$ cat config.mk
export PLATFORM = ihp-sg13g2
export DESIGN_NAME = prime_streamer
export DESIGN_NICKNAME = d
export VERILOG_FILES = /design/src/rtl/prime_streamer.sv
export SDC_FILE = /design/constraint.sdc
export NUM_CORES = 1
export LEC_CHECK = 0
export BUFFER_PORTS_ARGS = -buffer_cell sg13g2_buf_4
export CAP_MARGIN = 15
export CORE_MARGIN = 20
export CORE_UTILIZATION = 50
export CTS_CLUSTER_DIAMETER = 150
export DETAILED_ROUTE_END_ITERATION = 8
export GPL_ROUTABILITY_DRIVEN = 0
export PLACE_DENSITY = 0.74
export SYNTH_ARGS = -nofsm -noshare
export SYNTH_HDL_FRONTEND = slang
export SYNTH_SLANG_ARGS = --single-unit
$ cat constraint.sdc
create_clock -name clk -period 2.43 [get_ports clk]
set_input_delay 0.3645 -clock clk [delete_from_list [all_inputs] [get_ports clk]]
set_output_delay 0.3645 -clock clk [all_outputs]
set_load 0.05 [all_outputs]
$ cat src/rtl/prime_streamer.sv
// prime_streamer: sequences go/ready requests to the prime generator, buffers results in a FIFO and streams num primes
// Define PRIME_STREAMER_CHECK_EN to reject any generator result not above the last pushed prime.
module prime_streamer #(
  parameter int WIDTH_LOG      = 4,
  parameter int FIFO_DEPTH_LOG = 2,
  parameter int CNT_WIDTH      = 16
) (
  input  logic                      clk,
  input  logic                      rst,
  input  logic                      start,
  input  logic [CNT_WIDTH-1:0]      num,
  output logic                      busy,
  output logic                      done,
  output logic                      error,
  output logic                      gen_go,
  input  logic                      gen_ready,
  input  logic                      gen_error,
  input  logic [(1<<WIDTH_LOG)-1:0] gen_res,
  output logic                      out_valid,
  input  logic                      out_ready,
  output logic [(1<<WIDTH_LOG)-1:0] out_data
);
  localparam int W = 1 << WIDTH_LOG;
  localparam int D = 1 << FIFO_DEPTH_LOG;
  typedef enum logic [2:0] {IDLE, ISSUE, GO_HOLD, WAIT, DRAIN} state_t;
  state_t state_q, state_d;
  logic busy_q, busy_d, done_q, done_d, error_q, error_d, gen_go_q, gen_go_d;
  logic [CNT_WIDTH-1:0] num_q, num_d, issued_q, issued_d, popped_q, popped_d;
  logic [W-1:0] mem_q [D];
  logic [W-1:0] mem_d [D];
  logic [W-1:0] hold_q, hold_d;
  logic [FIFO_DEPTH_LOG-1:0] wr_q, wr_d, rd_q, rd_d;
  logic [FIFO_DEPTH_LOG:0] cnt_q, cnt_d;
  logic push, pop, final_pop, bad_res;
`ifdef PRIME_STREAMER_CHECK_EN
  logic [W-1:0] last_q, last_d;
  assign bad_res = gen_res <= last_q;
`else
  assign bad_res = 1'b0;
`endif
  assign busy      = busy_q;
  assign done      = done_q;
  assign error     = error_q;
  assign gen_go    = gen_go_q;
  assign out_valid = cnt_q != '0;
  // hold_q keeps the last popped head so out_data is stable while empty
  assign out_data  = out_valid ? mem_q[rd_q] : hold_q;
  assign pop       = out_valid && out_ready;
  assign final_pop = busy_q && pop && (popped_q + 1'b1 == num_q);
  always_comb begin
    state_d  = state_q;
    busy_d   = busy_q;
    done_d   = 1'b0;
    error_d  = error_q;
    gen_go_d = 1'b0;
    num_d    = num_q;
    issued_d = issued_q;
    popped_d = pop ? popped_q + 1'b1 : popped_q;
    push     = 1'b0;
    case (state_q)
      IDLE: if (start && !error_q) begin
        num_d    = num;
        issued_d = '0;
        popped_d = '0;
        done_d   = num == '0;
        state_d  = num == '0 ? IDLE : ISSUE;
        busy_d   = num != '0;
      end
      ISSUE: if (issued_q != num_q && !cnt_q[FIFO_DEPTH_LOG]) begin
        gen_go_d = 1'b1;
        issued_d = issued_q + 1'b1;
        state_d  = GO_HOLD;
      end else if (issued_q == num_q) begin
        state_d = DRAIN;
      end
      GO_HOLD: state_d = WAIT;
      WAIT: if (gen_ready) begin
        error_d = gen_error || bad_res;
        push    = !(gen_error || bad_res);
        busy_d  = !(gen_error || bad_res);
        state_d = (gen_error || bad_res) ? IDLE : ISSUE;
      end
      DRAIN: state_d = DRAIN;
      default: state_d = IDLE;
    endcase
    if (final_pop) begin
      done_d  = 1'b1;
      busy_d  = 1'b0;
      state_d = IDLE;
    end
    mem_d = mem_q;
    if (push) mem_d[wr_q] = gen_res;
    wr_d   = push ? wr_q + 1'b1 : wr_q;
    rd_d   = pop ? rd_q + 1'b1 : rd_q;
    cnt_d  = push ? (pop ? cnt_q : cnt_q + 1'b1) : (pop ? cnt_q - 1'b1 : cnt_q);
    hold_d = pop ? mem_q[rd_q] : hold_q;
  end
`ifdef PRIME_STREAMER_CHECK_EN
  assign last_d = push ? gen_res : last_q;
  always_ff @(posedge clk) last_q <= rst ? '0 : last_d;
`endif
  always_ff @(posedge clk) begin
    if (rst) begin
      state_q  <= IDLE;
      busy_q   <= 1'b0;
      done_q   <= 1'b0;
      error_q  <= 1'b0;
      gen_go_q <= 1'b0;
      num_q    <= '0;
      issued_q <= '0;
      popped_q <= '0;
      mem_q    <= '{default: '0};
      hold_q   <= '0;
      wr_q     <= '0;
      rd_q     <= '0;
      cnt_q    <= '0;
    end else begin
      state_q  <= state_d;
      busy_q   <= busy_d;
      done_q   <= done_d;
      error_q  <= error_d;
      gen_go_q <= gen_go_d;
      num_q    <= num_d;
      issued_q <= issued_d;
      popped_q <= popped_d;
      mem_q    <= mem_d;
      hold_q   <= hold_d;
      wr_q     <= wr_d;
      rd_q     <= rd_d;
      cnt_q    <= cnt_d;
    end
  end
endmodule
==> summary.txt <==
Place
  – Placed insts: 1037
  – Dpl hpwl: 19.6 mm
  – IO Port Bufs: 58

Floorplanning
  – Starting density of the core: 51.6%
  – Die ar.: 43100 um2
  – N_taps: 0
  – Core footprint: 27200 um2
  – Ports: 59
  – Vert. Die Dim: 208 um
  – Row count: 43
  – Die Width: 208 um

Finish
  – Fill cells: 1381
  – Multi-input combinational cell area: 6370 um2
  – Most frequent cells in the layout: nand2_1, dfrbpq_1, tiehi
  – Area growth from synthesis to layout: 23.2%
  – Commonest non-fill, non-tap cell in the layout: nand2_1
  – N_diodes: 0
  – Final nets: 1126
  – Share of cells above drive strength 1: 10.6%
  – Finished Layout Cells: 1100
  – Seq. cell area: 6960 um2

Yosys
  – Yosys top cell area share: 49.5%
  – Seq/Total Area, Yosys: 49.5%
  – YS warnings: 1
  – Synthesized cell area: 14100 um2
  – Cell type with the largest total area after synthesis: dfrbpq_1
  – Top cells by area, synth: dfrbpq_1, nand2_1, a21oi_1, xnor2_1, mux4_1
  – Syn Inst Count: 845
  – Yosys cell types: 36
  – Synthesized flop and latch total: 142
  – Post-synth top flop: dfrbpq_1
  – Synthesized area per cell: 16.6 um2

Power
  – Leak Pwr: 714 nW
  – P per Cell Area: 395 nW/um2
  – Final Power: 6.83 mW
  – Peak VDD IR: 15.6 mV

CTS
  – Clock buffer count from CTS: 49
  – Post-CTS Setup Inserts: 0
  – CTS clk-pin slew, worst paths: 0.03 ns
  – Clk Tree Root Cell: buf_8
  – CTS tree: built
  – Post-CTS Resized: 0
  – TritonCTS Sinks: 142
  – CTS Hold Bufs: 0
  – Skew-Pair Late Insertion Delay: 0.37 ns
  – Max Buffers Root-to-Sink: 3
  – CTS HTree Levels: 5

STA
  – Fmax: 505 MHz
  – Min Tclk post-route: 1.98 ns
  – Max transition margin: 83.4%
  – Fin crit share: 81.5%
  – RSZ-0062 raised after global routing: false
  – Max Clock Skew: 0.0114 ns
  – Max-fanout violation count: 1
  – Setup TNS: 0 ns
  – Final slew viol count: 0
  – Fin. Hold Viols: 0
  – Slew at the pin closest to its max-slew limit: 0.417 ns
  – Final setup violation count: 0

Critical path
  – CP endpoint kind: output port
  – Critical path fanouts, max: 8
  – CP Data Arrival Time: 1.62 ns
  – R2R depth: 7
  – WP data required: 2.07 ns
  – CP Launch Point: rd_q[0]
  – CP endpoint: out_data[4]
  – RR Endpoint: state_q[2]
  – R2R Setup Slk: 0.57 ns
  – Crit Path Category: reg -> out
  – Crit path launch type: register
  – FF-to-FF Start: popped_q[2]

Global routing
  – First-pass GRT wire length: 41.1 mm
  – Total gr overflow: 0
  – Initial antenna violation count: 0
  – Number of global-route vias before repair: 6222
  – Total GRT Usage: 8.28%
  – Largest net degree at the start of global routing: 17

Route
  – Routed wire length per instance: 23.7 um
  – 1st-pass router iterations: 5
  – Post-Route WL: 26.1 mm
  – Residual DRC: 0
  – Via density: 5.65
  – Vias: 6220
  – Routed Antenna Nets: 0
  – Initial drt markers: 327

Run status
  – Status: finished with violations
  – Violated checks: fanout limit

Min path
  – Hold Path Class: in -> reg

Flow run
  – Max_cap viols: 0
-- cell type report --
cell class              instances  share of cell area (%)
multi-input cells             619                    36.8
clock buffers                  49                    8.69
inverters                      10                   0.314
clock inverters                14                   0.440
flip-flops and latches        142                    40.2
repair buffers                124                    7.64
tie cells                     142                    5.95
-- cell usage after synthesis, types with 2 or more instances --
cell,instances
nand2_1,211
dfrbpq_1,142
a21oi_1,114
nor2_1,47
xnor2_1,47
buf_1,34
buf_2,30
xor2_1,23
nand2b_1,22
mux2_1,19
nand3_1,19
nand4_1,17
mux4_1,16
nor4_1,16
nor2b_1,11
inv_1,10
nor3_1,9
o21ai_1,8
buf_4,6
and2_1,5
or2_1,5
and3_1,4
nand3b_1,4
and4_1,3
nor2_2,3
nor4_2,3
a21o_1,2
a221oi_1,2
a22oi_1,2
buf_8,2
nor3_2,2
or3_1,2
or4_1,2
-- power breakdown --
part	switching, mW	total [mW]	internal, mW
Sequential	0.0549	3.30	3.24
Combinational	0.347	0.714	0.367
Clock	0.855	2.82	1.97
Total	1.26	6.83	5.58
-- sequential cells by signal, indices dropped and copies added, names as in the netlist --
name / flops
busy: 1
cnt_q: 3
done: 1
error: 1
gen_go: 1
hold_q: 16
issued_q: 16
mem_q: 64
num_q: 16
popped_q: 16
rd_q: 2
state_q: 3
wr_q: 2
-- worst max-delay path: stages, from the launching register on --
cell and delay (ns):
dfrbpq_1 0.36, buf_2 0.28, buf_1 0.13, mux4_1 0.24
mux2_1 0.12, buf_4 0.11
-- metal layers --
metal / part of all wire [%] / track usage, % / routed length, um / up-vias
Metal3: 42 / 12.5 / 11000 / 103
Metal2: 55 / 21.5 / 14500 / 2800
Metal5: 0.092 / 0 / 24 / -
Metal4: 2.3 / 0.0831 / 595 / 4
Metal1: - / - / - / 3313
-- how the worst min path moves through the flow --
| stage | from | to | slack (ns) | cells after the start |
|---|---|---|---|---|
| floorplan | mem_q[32] | mem_q[32] | 0.28 | 2 |
| global placement | hold_q[1] | hold_q[1] | 0.29 | 2 |
| detailed placement | mem_q[2] | mem_q[2] | 0.29 | 2 |
| CTS | rst | num_q[9] | 0.13 | 2 |
| global route | num[11] | num_q[11] | 0.12 | 3 |
| finish | rst | num_q[9] | 0.15 | 2 |
-- stage by stage --
| step | hold WS, ns | worst slack (ns) | area (um2) | utilization, % |
|---|---|---|---|---|
| CTS | 0.127 | 0.423 | 17300 | 63.6 |
| floorplan | 0.277 | 0.823 | 15100 | - |
| finish | 0.148 | 0.450 | 17300 | 63.6 |
| global route | 0.118 | 0.298 | 17300 | 63.6 |
| detailed placement | 0.292 | 0.583 | 15700 | 57.8 |
| global placement | 0.286 | 0.617 | 15700 | 57.8 |
-- cell families (layout without fill, tap and decap cells) --
family | count (synthesis) | count (layout) | synth area share (%)
buf+inv | 83 | 197 | 5.14
mux | 35 | 35 | 6.79
other cells | 1 | 142 | 0.0516
simple gates | 386 | 386 | 22.9
xor+xnor | 70 | 70 | 7.23
compound gates | 128 | 128 | 8.41
flops | 142 | 142 | 49.5
Power figures use the tool's default switching activity.
